===== config.mk =====
export PLATFORM = ihp-sg13g2
export DESIGN_NAME = mul_share_ctrl
export DESIGN_NICKNAME = d
export VERILOG_FILES = /design/src/rtl/mul_share_pkg.sv /design/src/rtl/rr_arb2.sv /design/src/rtl/mul_share_ctrl.sv
export SDC_FILE = /design/constraint.sdc
export NUM_CORES = 1
export LEC_CHECK = 0
export BUFFER_PORTS_ARGS = -buffer_cell sg13g2_buf_2
export CORE_MARGIN = 20
export CORE_UTILIZATION = 30
export CTS_CLUSTER_DIAMETER = 100
export DETAILED_ROUTE_END_ITERATION = 6
export GPL_ROUTABILITY_DRIVEN = 0
export PLACE_DENSITY_LB_ADDON = 0.2
export SYNTH_ARGS = -nofsm -noshare
export SYNTH_HDL_FRONTEND = slang
export SYNTH_SLANG_ARGS = --single-unit

===== constraint.sdc =====
create_clock -name clk -period 4 [get_ports clk]
set_input_delay 0.4 -clock clk [delete_from_list [all_inputs] [get_ports clk]]
set_output_delay 0.4 -clock clk [all_outputs]
set_load 0.02 [all_outputs]

===== src/rtl/mul_share_pkg.sv =====
// Shared types and default sizing for the multiplier-sharing controller.
package mul_share_pkg;

  typedef enum logic [1:0] {
    IDLE = 2'd0,
    WAIT = 2'd1,
    RESP = 2'd2
  } state_e;

  localparam int WIDTH_DEF  = 16;
  localparam int SETTLE_DEF = 2;

endpackage


===== src/rtl/rr_arb2.sv =====
// Two-way round-robin grant: the requester not granted last wins a tie.
module rr_arb2 (
  input  logic [1:0] valid_i,
  input  logic       last_grant_i,
  output logic [1:0] grant_o
);

  always_comb begin
    grant_o[0] = valid_i[0] & (last_grant_i | ~valid_i[1]);
    grant_o[1] = valid_i[1] & (~last_grant_i | ~valid_i[0]);
  end

endmodule


===== src/rtl/mul_share_ctrl.sv =====
// Time-shares one external combinational multiplier between two requesters:
// arbitrate, launch operands, wait SETTLE cycles, capture and return the product.
module mul_share_ctrl
  import mul_share_pkg::*;
#(
  parameter int WIDTH  = WIDTH_DEF,
  parameter int SETTLE = SETTLE_DEF
) (
  input  logic               clk,
  input  logic               rst,
  input  logic               req0_valid,
  output logic               req0_ready,
  input  logic [WIDTH-1:0]   req0_a,
  input  logic [WIDTH-1:0]   req0_b,
  input  logic               req1_valid,
  output logic               req1_ready,
  input  logic [WIDTH-1:0]   req1_a,
  input  logic [WIDTH-1:0]   req1_b,
  output logic               rsp0_valid,
  input  logic               rsp0_ready,
  output logic [2*WIDTH-1:0] rsp0_prod,
  output logic               rsp1_valid,
  input  logic               rsp1_ready,
  output logic [2*WIDTH-1:0] rsp1_prod,
  output logic [WIDTH-1:0]   mul_a,
  output logic [WIDTH-1:0]   mul_b,
  input  logic [2*WIDTH-1:0] mul_prod,
  output logic               busy
);

  localparam int CW = (SETTLE > 1) ? $clog2(SETTLE) : 1;

  if (SETTLE < 1) begin : g_bad_settle
    $error("mul_share_ctrl: SETTLE must be >= 1");
  end

  state_e             state_q, state_d;
  logic [CW-1:0]      cnt_q, cnt_d;
  logic               last_q, last_d;
  logic               owner_q, owner_d;
  logic [WIDTH-1:0]   a_q, a_d, b_q, b_d;
  logic [2*WIDTH-1:0] prod_q, prod_d;
  logic [1:0]         gnt;
  logic               accept;
  logic               rsp_take;

  rr_arb2 u_arb (
    .valid_i      ({req1_valid, req0_valid}),
    .last_grant_i (last_q),
    .grant_o      (gnt)
  );

  assign accept   = (state_q == IDLE) && (gnt != 2'b00);
  assign rsp_take = owner_q ? rsp1_ready : rsp0_ready;

  always_ff @(posedge clk or posedge rst) begin
    if (rst) state_q <= IDLE;
    else     state_q <= state_d;
  end

  always_comb begin
    state_d = state_q;
    case (state_q)
      IDLE:    if (accept) state_d = WAIT;
      WAIT:    if (cnt_q == '0) state_d = RESP;
      RESP:    if (rsp_take) state_d = IDLE;
      default: state_d = IDLE;
    endcase
  end

  always_comb begin
    req0_ready = (state_q == IDLE) && gnt[0];
    req1_ready = (state_q == IDLE) && gnt[1];
    rsp0_valid = (state_q == RESP) && !owner_q;
    rsp1_valid = (state_q == RESP) &&  owner_q;
    rsp0_prod  = rsp0_valid ? prod_q : '0;
    rsp1_prod  = rsp1_valid ? prod_q : '0;
    busy       = (state_q != IDLE);
  end

  // Operand registers only move on accept so the multiplier input stays quiet when idle.
  always_comb begin
    cnt_d   = cnt_q;
    last_d  = last_q;
    owner_d = owner_q;
    a_d     = a_q;
    b_d     = b_q;
    prod_d  = prod_q;
    if (accept) begin
      a_d     = gnt[1] ? req1_a : req0_a;
      b_d     = gnt[1] ? req1_b : req0_b;
      owner_d = gnt[1];
      last_d  = gnt[1];
      cnt_d   = CW'(SETTLE - 1);
    end else if (state_q == WAIT) begin
      if (cnt_q == '0) prod_d = mul_prod;
      else             cnt_d  = cnt_q - CW'(1);
    end
  end

  always_ff @(posedge clk or posedge rst) begin
    if (rst) begin
      cnt_q   <= '0;
      last_q  <= 1'b1;
      owner_q <= 1'b0;
      a_q     <= '0;
      b_q     <= '0;
      prod_q  <= '0;
    end else begin
      cnt_q   <= cnt_d;
      last_q  <= last_d;
      owner_q <= owner_d;
      a_q     <= a_d;
      b_q     <= b_d;
      prod_q  <= prod_d;
    end
  end

  assign mul_a = a_q;
  assign mul_b = b_q;

endmodule

===== ihp-sg13g2_excerpts/config.mk =====
# From ihp-sg13g2/config.mk (excerpt)
# A value set with ?= is a default, which the design's own settings replace.
export DONT_USE_CELLS += \
sg13g2_lgcp_1 \
sg13g2_sighold \
sg13g2_slgcp_1 \
sg13g2_dfrbp_2
export CORE_MARGIN ?= 17.5
export PLACE_DENSITY ?= 0.65
export MIN_ROUTING_LAYER    ?= Metal2
export MAX_ROUTING_LAYER    ?= Metal5

===== ihp-sg13g2_excerpts/tech.lef =====
# From ihp-sg13g2/lef/sg13g2_tech.lef (excerpt)
LAYER Metal1
  TYPE ROUTING ;
  DIRECTION HORIZONTAL ;
  PITCH 0.42 ;
  WIDTH 0.16 ;
END Metal1
LAYER Metal2
  TYPE ROUTING ;
  DIRECTION VERTICAL ;
  PITCH 0.48 ;
  WIDTH 0.20 ;
END Metal2
LAYER Metal3
  TYPE ROUTING ;
  DIRECTION HORIZONTAL ;
  PITCH 0.42 ;
  WIDTH 0.20 ;
END Metal3
LAYER Metal4
  TYPE ROUTING ;
  DIRECTION VERTICAL ;
  PITCH 0.48 ;
  WIDTH 0.20 ;
END Metal4
LAYER Metal5
  TYPE ROUTING ;
  DIRECTION HORIZONTAL ;
  PITCH 0.42 ;
  WIDTH 0.20 ;
END Metal5
# From ihp-sg13g2/lef/sg13g2_stdcell.lef (excerpt)
SITE CoreSite
  CLASS CORE ;
  SIZE 0.48 BY 3.78 ;
END CoreSite

===== ihp-sg13g2_excerpts/setRC.tcl =====
# From ihp-sg13g2/setRC.tcl (excerpt)
# Resistance in kohm and capacitance in pF, per um of wire. Final timing uses extracted values instead.
set_layer_rc -layer Metal2 -resistance 2.53519E-03 -capacitance 1.69121E-04
set_layer_rc -layer Metal3 -resistance 1.54329E-03 -capacitance 1.82832E-04
set_layer_rc -layer Metal4 -resistance 6.31424E-04 -capacitance 1.66454E-04
set_layer_rc -layer Metal5 -resistance 6.84051E-04 -capacitance 8.57431E-05
set_wire_rc -signal -resistance 2.07259E-03 -capacitance 1.73072E-04
set_wire_rc -clock -resistance 2.48603E-03 -capacitance 1.44812E-04

===== ihp-sg13g2_excerpts/cells.lib =====
/* An excerpt, not the whole library; the values are those that the flow read. It holds, for a
   selection of cell families, the type with the most total area after synthesis of run 1. It also
   covers part of the worst setup path after synthesis of run 1. Delay tables are given for some
   arcs of that path, cut to the rows and columns near its slews and loads. Everything else is left
   out. */
/* ihp-sg13g2/lib/sg13g2_stdcell_typ_1p20V_25C.lib */
library (sg13g2_stdcell_typ_1p20V_25C) {
  delay_model : table_lookup;
  capacitive_load_unit (1,pf);
  leakage_power_unit : "1pW";
  time_unit : "1ns";
  voltage_unit : "1V";
  nom_temperature : 25;
  nom_voltage : 1.2;
  operating_conditions (sg13g2_stdcell_typ_1p20V_25C) {
    process : 1;
    temperature : 25;
    voltage : 1.2;
  }
  lu_table_template (TIMING_DELAY_7x7ds1) {
    variable_1 : input_net_transition;
    variable_2 : total_output_net_capacitance;
  }
  cell (sg13g2_and2_1) {
    area : 9.072;
    cell_leakage_power : 137.61;
    pin (X) {
      direction : "output";
      function : "(A*B)";
      max_capacitance : 0.3;
    }
    pin (A) {
      direction : "input";
      capacitance : 0.00254256;
      rise_capacitance : 0.00254437;
      fall_capacitance : 0.00254074;
    }
    pin (B) {
      direction : "input";
      capacitance : 0.00253612;
      rise_capacitance : 0.0025895;
      fall_capacitance : 0.00248274;
    }
  }
  cell (sg13g2_buf_4) {
    area : 14.5152;
    pin (X) {
      direction : "output";
      function : "A";
      max_capacitance : 1.2;
      timing () {
        related_pin : "A";
        timing_sense : positive_unate;
        timing_type : combinational;
        cell_fall (TIMING_DELAY_7x7ds1) {
          index_1 ("0.0186, 0.0966, 0.174");
          index_2 ("0.001, 0.0936, 0.156");
          values ( \
            "0.0624446, 0.126646, 0.162059", \
            "0.0998451, 0.165055, 0.200625", \
            "0.124525, 0.191821, 0.227359" \
          );
        }
      }
    }
    pin (A) {
      direction : "input";
      capacitance : 0.00370215;
      rise_capacitance : 0.0038592;
      fall_capacitance : 0.00354511;
    }
  }
  cell (sg13g2_dfrbpq_1) {
    area : 48.9888;
    cell_leakage_power : 510.516;
    pin (Q) {
      direction : "output";
      function : "IQ";
      max_capacitance : 0.3;
    }
    pin (CLK) {
      direction : "input";
      capacitance : 0.00276968;
      rise_capacitance : 0.00296935;
      fall_capacitance : 0.00253673;
    }
    pin (D) {
      direction : "input";
      capacitance : 0.00141962;
      rise_capacitance : 0.00140953;
      fall_capacitance : 0.00142972;
    }
    pin (RESET_B) {
      direction : "input";
      capacitance : 0.00508666;
      rise_capacitance : 0.00509659;
      fall_capacitance : 0.00507838;
    }
    ff (IQ,IQN) {
      clear : "RESET_B'";
      clocked_on : "CLK";
      next_state : "D";
    }
  }
  cell (sg13g2_inv_1) {
    area : 5.4432;
    pin (Y) {
      direction : "output";
      function : "!(A)";
      max_capacitance : 0.3;
      timing () {
        related_pin : "A";
        timing_sense : negative_unate;
        timing_type : combinational;
        cell_rise (TIMING_DELAY_7x7ds1) {
          index_1 ("0.0186, 0.0966, 0.174");
          index_2 ("0.001, 0.0234");
          values ( \
            "0.0205647, 0.0848969", \
            "0.0398334, 0.127379", \
            "0.0494593, 0.16103" \
          );
        }
      }
    }
    pin (A) {
      direction : "input";
      capacitance : 0.00286745;
      rise_capacitance : 0.0029192;
      fall_capacitance : 0.00281571;
    }
  }
  cell (sg13g2_mux2_1) {
    area : 18.144;
    cell_leakage_power : 246.339;
    pin (X) {
      direction : "output";
      function : "(!S*A0)+(S*A1)";
      max_capacitance : 0.3;
    }
    pin (A0) {
      direction : "input";
      capacitance : 0.00278055;
      rise_capacitance : 0.00282301;
      fall_capacitance : 0.00273808;
    }
    pin (A1) {
      direction : "input";
      capacitance : 0.00288461;
      rise_capacitance : 0.0029269;
      fall_capacitance : 0.00284232;
    }
    pin (S) {
      direction : "input";
      capacitance : 0.00505031;
      rise_capacitance : 0.00509659;
      fall_capacitance : 0.00500403;
    }
  }
  cell (sg13g2_nand2_1) {
    area : 7.2576;
    pin (Y) {
      direction : "output";
      function : "!(A*B)";
      max_capacitance : 0.3;
      timing () {
        related_pin : "A";
        timing_sense : negative_unate;
        timing_type : combinational;
        cell_rise (TIMING_DELAY_7x7ds1) {
          index_1 ("0.0186, 0.0966, 0.174");
          index_2 ("0.001, 0.0234");
          values ( \
            "0.022718, 0.0868603", \
            "0.0437056, 0.129513", \
            "0.0541793, 0.163308" \
          );
        }
      }
    }
    pin (A) {
      direction : "input";
      capacitance : 0.00288593;
      rise_capacitance : 0.00292764;
      fall_capacitance : 0.00284422;
    }
    pin (B) {
      direction : "input";
      capacitance : 0.00297812;
      rise_capacitance : 0.00309603;
      fall_capacitance : 0.0028602;
    }
  }
  cell (sg13g2_nand3_1) {
    area : 9.072;
    pin (Y) {
      direction : "output";
      function : "!(A*B*C)";
      max_capacitance : 0.3;
      timing () {
        related_pin : "B";
        timing_sense : negative_unate;
        timing_type : combinational;
        cell_fall (TIMING_DELAY_7x7ds1) {
          index_1 ("0.0186, 0.0966");
          index_2 ("0.001, 0.0234, 0.039");
          values ( \
            "0.0533148, 0.188643, 0.281644", \
            "0.0793009, 0.223065, 0.316535" \
          );
        }
      }
    }
    pin (A) {
      direction : "input";
      capacitance : 0.00287977;
      rise_capacitance : 0.00291574;
      fall_capacitance : 0.0028438;
    }
    pin (B) {
      direction : "input";
      capacitance : 0.00300949;
      rise_capacitance : 0.00311491;
      fall_capacitance : 0.00290407;
    }
    pin (C) {
      direction : "input";
      capacitance : 0.00297917;
      rise_capacitance : 0.00310025;
      fall_capacitance : 0.00285809;
    }
  }
  cell (sg13g2_nand4_1) {
    area : 10.8864;
    cell_leakage_power : 91.5718;
    pin (Y) {
      direction : "output";
      function : "!(A*B*C*D)";
      max_capacitance : 0.3;
    }
    pin (A) {
      direction : "input";
      capacitance : 0.00287103;
      rise_capacitance : 0.00290247;
      fall_capacitance : 0.00283958;
    }
    pin (B) {
      direction : "input";
      capacitance : 0.00301034;
      rise_capacitance : 0.00310698;
      fall_capacitance : 0.00291369;
    }
    pin (C) {
      direction : "input";
      capacitance : 0.00302907;
      rise_capacitance : 0.00313842;
      fall_capacitance : 0.00291972;
    }
    pin (D) {
      direction : "input";
      capacitance : 0.00299934;
      rise_capacitance : 0.00312127;
      fall_capacitance : 0.00287742;
    }
  }
  cell (sg13g2_o21ai_1) {
    area : 9.072;
    cell_leakage_power : 126.64;
    pin (Y) {
      direction : "output";
      function : "!((A1+A2)*B1)";
      max_capacitance : 0.3;
    }
    pin (A1) {
      direction : "input";
      capacitance : 0.00337155;
      rise_capacitance : 0.00346418;
      fall_capacitance : 0.00327892;
    }
    pin (A2) {
      direction : "input";
      capacitance : 0.0033406;
      rise_capacitance : 0.00352754;
      fall_capacitance : 0.00315366;
    }
    pin (B1) {
      direction : "input";
      capacitance : 0.00320963;
      rise_capacitance : 0.00329962;
      fall_capacitance : 0.00311964;
    }
  }
}

; ---- Use of the excerpt's cells after synthesis of run 1
[synth_cell_usage]
columns = cell, count, area_um2
row1 = dfrbpq_1, 69, 3380.2
row2 = nand4_1, 62, 675.0
row3 = and2_1, 65, 589.7
row4 = mux2_1, 30, 544.3
row5 = o21ai_1, 34, 308.4
row6 = nand3_1, 32, 290.3
row7 = inv_1, 9, 49.0
row8 = buf_4, 2, 29.0
row9 = nand2_1, 3, 21.8
row10 = other types (14), 54, 662.2
row11 = all cells, 360, 6549.9

; ---- Slew, load and delay along the worst setup path after synthesis of run 1
; No wires, ideal clock.
[synth_launch]
path_type = in2out
input_arrival_ns = 0.4000
[synth_path_arcs]
columns = cell, pins, edge_in_out, input_transition_ns, load_cap_pF, arc_delay_ns
row1 = buf_4, A to X, fall to fall, 0.0000, 0.0236, 0.0691
row2 = nand2_1, A to Y, fall to rise, 0.0323, 0.0131, 0.0632
row3 = nand3_1, B to Y, rise to fall, 0.0697, 0.0087, 0.1187
row4 = inv_1, A to Y, fall to rise, 0.0990, 0.0200, 0.1150
[synth_capture]
arrival_time_ns = 0.7661
required_time_ns = 3.6000
slack_ns = 2.8339

==> flow_metrics.env, run 1 <==
export IMPL_hp_class="input port to register"
export IMPL_initial_core_util=0.309
export IMPL_cts_tree="built"
export IMPL_drive_gt1_frac=0.373
export IMPL_drc=0
export IMPL_nets=707
export IMPL_wl_um=18000
export IMPL_die_area_um2=35300
export IMPL_critPathKind="register to primary output"
export IMPL_grt_pass1_vias=3940
export IMPL_synth_comb_area_leader="simple AND/OR/NAND/NOR gates"
export IMPL_pwr_share_comb=0.295
export IMPL_placed_cells=586
export IMPL_die_w_um=188
export IMPL_synth_nets=462
export IMPL_drv_fanout=1
export IMPL_clk_latency_ns=0.29
export IMPL_synth_compound_area_frac=0.0529
export IMPL_ys_types=23
export IMPL_power_density_nw_per_um2=370
export IMPL_cts_buffers=17
export IMPL_status="complete, but fails checks"
export IMPL_cp_slowest_cell="dfrbpq_1"
export IMPL_synth_ff_type="dfrbpq_1"
export IMPL_violations="fanout limit"
export IMPL_tightest_slew_ns=0.237
export IMPL_stdcell_count=614
export IMPL_avgViaCountPerCell=5.71
export IMPL_clock_fmax_mhz=496
export IMPL_synth_xor_area_share=0
export IMPL_cts_max_path_buffers=2
export IMPL_synth_top_area_share=0.516
export IMPL_yosys_area_top_type="dfrbpq_1"
export IMPL_start_kind="register"
export IMPL_drtAntennaViolNets=0
export IMPL_finalSetupViolCount=0
export IMPL_die_y_um=188
export IMPL_grt_pass1_wl_um=27600
export IMPL_reg2reg_setup_slack_ns=2.62
export IMPL_cts_hold_buffers=0
export IMPL_num_tap_cells=0
export IMPL_clkPwrFrac=0.249
export IMPL_ys_ff_latch=69
export IMPL_leakage_nw=806
export IMPL_core_area_um2=21200
export IMPL_pin_count=203
export IMPL_netlist_area_um2=6550
export IMPL_root_buffer="buf_8"
export IMPL_fin_util=0.434
export IMPL_critPathMaxFanout=8
export IMPL_path_clk_slew_ns=0.03
export IMPL_yosys_area_share_simple=0.262
export IMPL_setup_tns_ns=0
export IMPL_skew_ns=0.00367
export IMPL_htree_levels=4
export IMPL_avgSynthCellArea_um2=18.2
export IMPL_dp_final_hpwl_um=15300
export IMPL_grt_max_degree=17
export IMPL_routedWlPerCell_um=29.3
export IMPL_synthTopCellsByArea="dfrbpq_1 (52%), nand4_1 (10%), and2_1 (9.0%)"
export IMPL_p_sw_mw=0.933
export IMPL_hold_viol_final=0
export IMPL_yosysWarningCount=1
export IMPL_diodes=0
export IMPL_rows=38
export IMPL_n_fill_cell=1338
export IMPL_p_int_mw=2.47
export IMPL_period_share=0.504
export IMPL_ir_drop_v=0.00168
export IMPL_critPathMaxStageDelay_ns=0.19
export IMPL_register_area_um2=3380
export IMPL_switching_share=0.274
export IMPL_synthMuxAreaShare=0.0922
export IMPL_grt_usage=0.0688
export IMPL_syn_to_final_growth_pct=40.1
export IMPL_io_buffers=202
export IMPL_grt_setup_unrepaired="false"
export IMPL_drt_initial_drc_count=119
export IMPL_crit_required_ns=3.60
export IMPL_multi_input_area_um2=2670
export IMPL_max_slew_margin=0.906
export IMPL_cts_setup_buffers=0
export IMPL_via_count=3503
export IMPL_syn_inst=360
export IMPL_path_cells="nand2b_1, nor2_2, buf_1, buf_1, buf_1, buf_1, and2_1, buf_2"
export IMPL_postCtsResizedCells=0
export IMPL_critPathArrivalTime_ns=1.62
export IMPL_drv_cap=0
export IMPL_grt_ovfl_total=0
export IMPL_drv_slew=0
export IMPL_seq_area_frac_synth=0.516
export IMPL_end_kind="primary output"
export IMPL_crit_top_cell="buf_1"
export IMPL_p_seq_frac=0.456
export IMPL_antenna_found_initial=0
export IMPL_firstDrtPassIters=4
export IMPL_period_needed_ns=2.02
export IMPL_synthTopCellsByCount="dfrbpq_1 (69), and2_1 (65), nand4_1 (62)"
export IMPL_yosysMostFrequentCell="dfrbpq_1"
export IMPL_power_mw=3.40
export IMPL_clock_sinks=69
[flip-flops by register name, indices dropped and copies added (netlist names)]
name / flops
mul_b: 16
last_q: 1
prod_q: 32
owner_q: 1
cnt_q: 1
state_q: 2
mul_a: 16
[through the flow]
stage / setup WS (ns) / instance area, um^2 / hold slack (ns)
6_report: 1.98 / 9180 / 0.297
5_1_grt: 1.80 / 9180 / 0.278
4_1_cts: 1.94 / 9180 / 0.275
3_5_place_dp: 2.26 / 8370 / 0.294
3_3_place_gp: 2.32 / 8370 / 0.290
2_1_floorplan: 2.19 / 6550 / 0.286
[cell families (layout without fill, tap and decap cells)]
kind of cell | count (synthesis) | in the layout
buf+inv | 46 | 300
simple gates | 175 | 175
flops | 69 | 69
compound gates | 37 | 37
mux | 33 | 33
[layout by cell type, fill, tap and decap left out, drive strengths merged]
cell    Yosys  layout
a22oi       1       1
mux2       33      33
inv         9      20
nor3        1       1
nand3      32      32
dfrbpq     69      69
a21o        1       1
nand2b      4       4
nand2       3       3
and2       65      65
nor2        6       6
nor2b       1       1
o21ai      34      34
nand4      62      62
buf        37     280
a221oi      1       1
or2         1       1
[worst max-delay path: cells and delay by family (launching register included)]
family / cells / cell delay (ns)
flops: 1 / 0.19
simple gates: 3 / 0.40
buf+inv: 5 / 0.74
[final timing paths]
| check | to | startpoint | cells after the start |
|---|---|---|---|
| max | rsp1_prod[26] | state_q[0] | 8 |
| min | mul_b[6] | req0_b[6] | 3 |
| max reg2reg | mul_a[10] | state_q[0] | 7 |
| min reg2reg | mul_b[14] | mul_b[14] | 2 |
| max in group asynchronous | mul_a[2] | rst | 6 |
| min in group asynchronous | prod_q[28] | rst | 2 |
[power by group through the flow]
stage,combinational (mW),sequential (mW),clock (mW)
6_report,1.00,1.55,0.847
3_5_place_dp,1.01,1.56,0
5_1_grt,1.10,1.58,0.890
3_3_place_gp,1.00,1.56,0
4_1_cts,1.02,1.55,0.863
2_1_floorplan,0.626,1.60,0
[area by class of cell]
cell class,instances,share of cell area
clock inverters,11,0.00652
clock buffers,17,0.0816
inverters,9,0.00534
repair buffers,263,0.248
flip-flops and latches,69,0.368
multi-input cells,245,0.290
[layer usage]
metal / routed length [um] / track usage / vias up
Metal3: 8910 / 0.122 / 38
Metal2: 8920 / 0.157 / 1618
Metal4: 151 / 0 / 0
Metal1: - / - / 1847
Metal5: 0 / 0 / -
Power figures use the tool's default switching activity.
==> run 2, diff against run 1 <==
Clock period 4 ns to 1.9 ns, I/O delays scaled along.
==> run 2 against run 1 <==
The run still ends with fanout limit unresolved. Final area is 0.24% higher. Non-clock buffer count is 1 higher. Sequential share of layout area is 0.087 points lower. Critical path type unchanged. Highest routed layer is now Metal5.
==> flow_metrics.env, run 2 (synthesis results as in run 1) <==
export IMPL_grt_setup_unrepaired="false"
export IMPL_max_slew_margin=0.905
export IMPL_drc=0
export IMPL_period_needed_ns=1.54
export IMPL_start_kind="register"
export IMPL_diodes=0
export IMPL_grt_pass1_wl_um=27300
export IMPL_crit_top_cell="buf_1"
export IMPL_metal3_length_um=8870
export IMPL_ir_drop_v=0.00653
export IMPL_layout_common_cells="buf_2 (202), dfrbpq_1 (69), and2_1 (65)"
export IMPL_routed_top_layer="Metal5"
export IMPL_drv_slew=0
export IMPL_setup_tns_ns=0
export IMPL_dp_final_hpwl_um=15300
export IMPL_grt_usage=0.0690
export IMPL_critPathKind="register to primary output"
export IMPL_end_kind="primary output"
export IMPL_violations="fanout limit"
export IMPL_postCtsResizedCells=0
export IMPL_tightest_slew_ns=0.237
export IMPL_period_share=0.809
export IMPL_clk_latency_ns=0.29
export IMPL_htree_levels=4
export IMPL_mostFrequentLayoutCell="buf_2"
export IMPL_hold_ws_ns=0.0847
export IMPL_critPathMaxStageDelay_ns=0.19
export IMPL_finalSetupViolCount=0
export IMPL_io_buffers=202
export IMPL_firstDrtPassIters=4
export IMPL_syn_to_final_growth_pct=40.5
export IMPL_nets=708
export IMPL_die_w_um=188
export IMPL_drv_fanout=1
export IMPL_grt_pass1_vias=3803
export IMPL_rows=38
export IMPL_critPathArrivalTime_ns=1.35
export IMPL_largest_reg_flops=32
export IMPL_cts_max_path_buffers=2
export IMPL_num_tap_cells=0
export IMPL_pin_count=203
export IMPL_skew_ns=0.00420
export IMPL_cp_slowest_cell="dfrbpq_1"
export IMPL_power_density_nw_per_um2=779
export IMPL_path_cells="nand2b_1, nor2_2, buf_1, buf_1, and2_1, buf_2"
export IMPL_crit_required_ns=1.71
export IMPL_die_area_um2=35300
export IMPL_fin_util=0.435
export IMPL_core_area_um2=21200
export IMPL_drtAntennaViolNets=0
export IMPL_grt_max_degree=17
export IMPL_drt_metal2_wl_um=9040
export IMPL_root_buffer="buf_8"
export IMPL_drt_initial_drc_count=155
export IMPL_grt_ovfl_total=0
export IMPL_cts_buffers=17
export IMPL_drive_gt1_frac=0.376
export IMPL_leakage_nw=811
export IMPL_cts_tree="built"
export IMPL_largest_register="prod_q"
export IMPL_power_mw=7.16
export IMPL_drv_cap=0
export IMPL_antenna_found_initial=0
export IMPL_avgViaCountPerCell=5.72
export IMPL_hold_viol_final=0
export IMPL_wl_metal4_um=380
export IMPL_post_place_ws_ns=0.639
export IMPL_routedWlPerCell_um=29.7
export IMPL_cts_hold_buffers=0
export IMPL_via_count=3519
export IMPL_clock_sinks=69
export IMPL_hp_class="input port to register"
export IMPL_status="complete, but fails checks"
export IMPL_die_y_um=188
export IMPL_critPathMaxFanout=8
export IMPL_initial_core_util=0.309
export IMPL_cts_setup_buffers=0
export IMPL_wl_um=18300
export IMPL_clock_fmax_mhz=651
export IMPL_layout_setup_ws_ns=0.363
export IMPL_path_clk_slew_ns=0.03
[run 2: changes by cell type in the layout (fill, tap and decap cells not counted), sizes merged]
cell | previous run | this run
buf | 280 | 281
[run 2: per-layer routing]
metal   vias to the layer above  global-route usage
Metal5                        -                   0
Metal1                     1847                   -
Metal2                     1584               0.160
Metal3                       86               0.120
Metal4                        2            0.000757
[run 2: worst max-delay path: cells and delay by family (launching register included)]
family	cells	cell delay [ns]
buffers and inverters	3	0.41
AND/OR/NAND/NOR	3	0.45
flip-flops	1	0.19
[run 2: worst paths after layout]
kind,end,depth (start not counted),slack (ns),startpoint
max reg2reg,mul_b[7],6,0.69,state_q[0]
min reg2reg,mul_b[14],2,0.31,mul_b[14]
max in group asynchronous,mul_a[1],4,1.10,rst
min,mul_a[12],3,0.08,req0_a[12]
min in group asynchronous,prod_q[28],2,0.24,rst
max,rsp1_prod[27],6,0.36,state_q[0]
[run 2: area by class of cell]
type	count	area, um^2
clock inverter	11	59.9
sequential	69	3380
fill	1313	12000
timing repair buffer	264	2300
inverter	9	49.0
clock buffer	17	749
multi-input combinational	245	2670
[run 2: through the flow]
stage / cell area (um^2) / instances
global route: 9200 / 615
global placement: 8390 / 587
floorplan: 6550 / 360
finish: 9200 / 615
CTS: 9200 / 615
detailed placement: 8390 / 587
[run 2: power by group]
part	switching, mW	internal, mW
Combinational	1.16	0.955
Sequential	0.284	2.96
Clock	0.523	1.27
Total	1.97	5.19
==> run 3, diff against run 2 <==
Clock period 1.9 ns to 1.34 ns, I/O delays scaled along.
==> run 3 against run 2 <==
The flow still finishes with violations (fanout limit). Non-clock buffer count rose by 17. Sequential power rose by 42%. Die area did not move. Critical path depth did not move. Final cell count rose by 2.8%.
==> flow_metrics.env, run 3 (synthesis results as in run 1) <==
export IMPL_rows=38
export IMPL_status="complete, but fails checks"
export IMPL_cts_tree="built"
export IMPL_pwr_share_comb=0.307
export IMPL_critPathArrivalTime_ns=1.12
export IMPL_period_share=0.934
export IMPL_power_density_nw_per_um2=1100
export IMPL_drv_fanout=1
export IMPL_p_int_mw=7.49
export IMPL_io_buffers=202
export IMPL_largest_reg_flops=32
export IMPL_grt_pass1_wl_um=27600
export IMPL_finalSetupViolCount=0
export IMPL_leakage_nw=801
export IMPL_violations="fanout limit"
export IMPL_switching_share=0.274
export IMPL_grt_max_degree=17
export IMPL_die_area_um2=35300
export IMPL_end_kind="primary output"
export IMPL_drt_initial_drc_count=162
export IMPL_critPathMaxFanout=8
export IMPL_p_seq_frac=0.447
export IMPL_root_buffer="buf_8"
export IMPL_grt_ovfl_total=0
export IMPL_layout_common_cells="buf_2 (217), dfrbpq_1 (69), and2_1 (65)"
export IMPL_diodes=0
export IMPL_drc=0
export IMPL_initial_core_util=0.309
export IMPL_start_kind="register"
export IMPL_avgViaCountPerCell=5.62
export IMPL_reg2reg_setup_slack_ns=0.11
export IMPL_tightest_slew_ns=0.241
export IMPL_grt_setup_unrepaired="true"
export IMPL_routedWlPerCell_um=29.6
export IMPL_setup_tns_ns=0
export IMPL_post_place_ws_ns=0.199
export IMPL_register_area_um2=3380
export IMPL_num_tap_cells=0
export IMPL_p_sw_mw=2.84
export IMPL_drv_slew=0
export IMPL_pin_count=203
export IMPL_critPathKind="register to primary output"
export IMPL_period_needed_ns=1.25
export IMPL_skew_ns=0.0109
export IMPL_clk_latency_ns=0.29
export IMPL_drive_gt1_frac=0.402
export IMPL_clock_fmax_mhz=799
export IMPL_grt_usage=0.0700
export IMPL_max_slew_margin=0.904
export IMPL_wl_um=18700
export IMPL_dp_final_hpwl_um=15500
export IMPL_cts_buffers=17
export IMPL_grt_pass1_vias=3854
export IMPL_largest_register="prod_q"
export IMPL_cts_max_path_buffers=2
export IMPL_clock_sinks=69
export IMPL_die_w_um=188
export IMPL_hp_class="input port to register"
export IMPL_power_mw=10.3
export IMPL_n_fill_cell=1297
export IMPL_drtAntennaViolNets=0
export IMPL_firstDrtPassIters=6
export IMPL_die_y_um=188
export IMPL_drv_cap=0
export IMPL_htree_levels=4
export IMPL_via_count=3553
export IMPL_clkPwrFrac=0.246
export IMPL_crit_required_ns=1.21
export IMPL_path_clk_slew_ns=0.03
export IMPL_ir_drop_v=0.00966
export IMPL_syn_to_final_growth_pct=43.8
export IMPL_antenna_found_initial=0
export IMPL_multi_input_area_um2=2670
export IMPL_mostFrequentLayoutCell="buf_2"
export IMPL_layout_setup_ws_ns=0.0881
export IMPL_core_area_um2=21200
export IMPL_cts_hold_buffers=0
export IMPL_nets=725
export IMPL_hold_viol_final=0
run 3: cell types whose count changed in the layout (fill, tap and decap cells not counted), moves of 2 or more:
cell,previous run,this run
buf_2,202,217
buf_8,1,3
buf_1,60,56
buf_4,2,6
run 3: final timing paths:
kind / cells past startpoint / start / end
min reg2reg: 2 / mul_b[14] / mul_b[14]
max: 6 / state_q[0] / rsp0_prod[25]
min in group asynchronous: 2 / rst / mul_b[15]
min: 2 / mul_prod[1] / prod_q[1]
max reg2reg: 13 / state_q[0] / state_q[1]
max in group asynchronous: 4 / rst / prod_q[6]
run 3: area by class of cell:
type                    instances  share of cell area
clock inverters                11             0.00636
flip-flops and latches         69               0.359
clock buffers                  17              0.0795
repair buffers                281               0.266
multi-input cells             245               0.284
inverters                       9             0.00539
run 3: critical path, cell delays in order, from the launching register on:
cell      delay, ns
dfrbpq_1       0.19
nand2b_2       0.14
nor2_2         0.07
buf_2          0.10
buf_4          0.11
and2_1         0.10
buf_2          0.11
run 3: repair_timing:
| item | in CTS | in global routing |
|---|---|---|
| endpoints found under the setup margin | 62 | 61 |
| setup buffers | 4 | 10 |
| pin swaps | 2 | 0 |
| resized for setup | 4 | 5 |
run 3: per-layer routing:
layer   wire [um]  GRT usage  share of wire  vias to the layer above
Metal1          -          -              -                     1878
Metal2       9140      0.157           0.49                     1607
Metal3       9200      0.125           0.49                       66
Metal4        378    0.00101          0.020                        2
Metal5          1          0       0.000053                        -
run 3: power by group through the flow:
| stage | Combinational, mW | Sequential (mW) | Clock, mW |
|---|---|---|---|
| after floorplan | 1.87 | 4.77 | 0 |
| after global placement | 3.09 | 4.63 | 0 |
| after detailed placement | 3.11 | 4.65 | 0 |
| after CTS | 3.16 | 4.63 | 2.60 |
| after global routing | 3.46 | 4.72 | 2.69 |
| final | 3.17 | 4.62 | 2.54 |
run 3: through the flow:
stage	std cells	hold WS (ns)	util	area, um^2
after floorplan	360	0.244	-	6550
after global placement	590	0.296	0.399	8460
after detailed placement	590	0.298	0.399	8460
after CTS	622	0.00975	0.441	9320
after global routing	632	0.0000885	0.445	9420
final	632	0.0289	0.445	9420
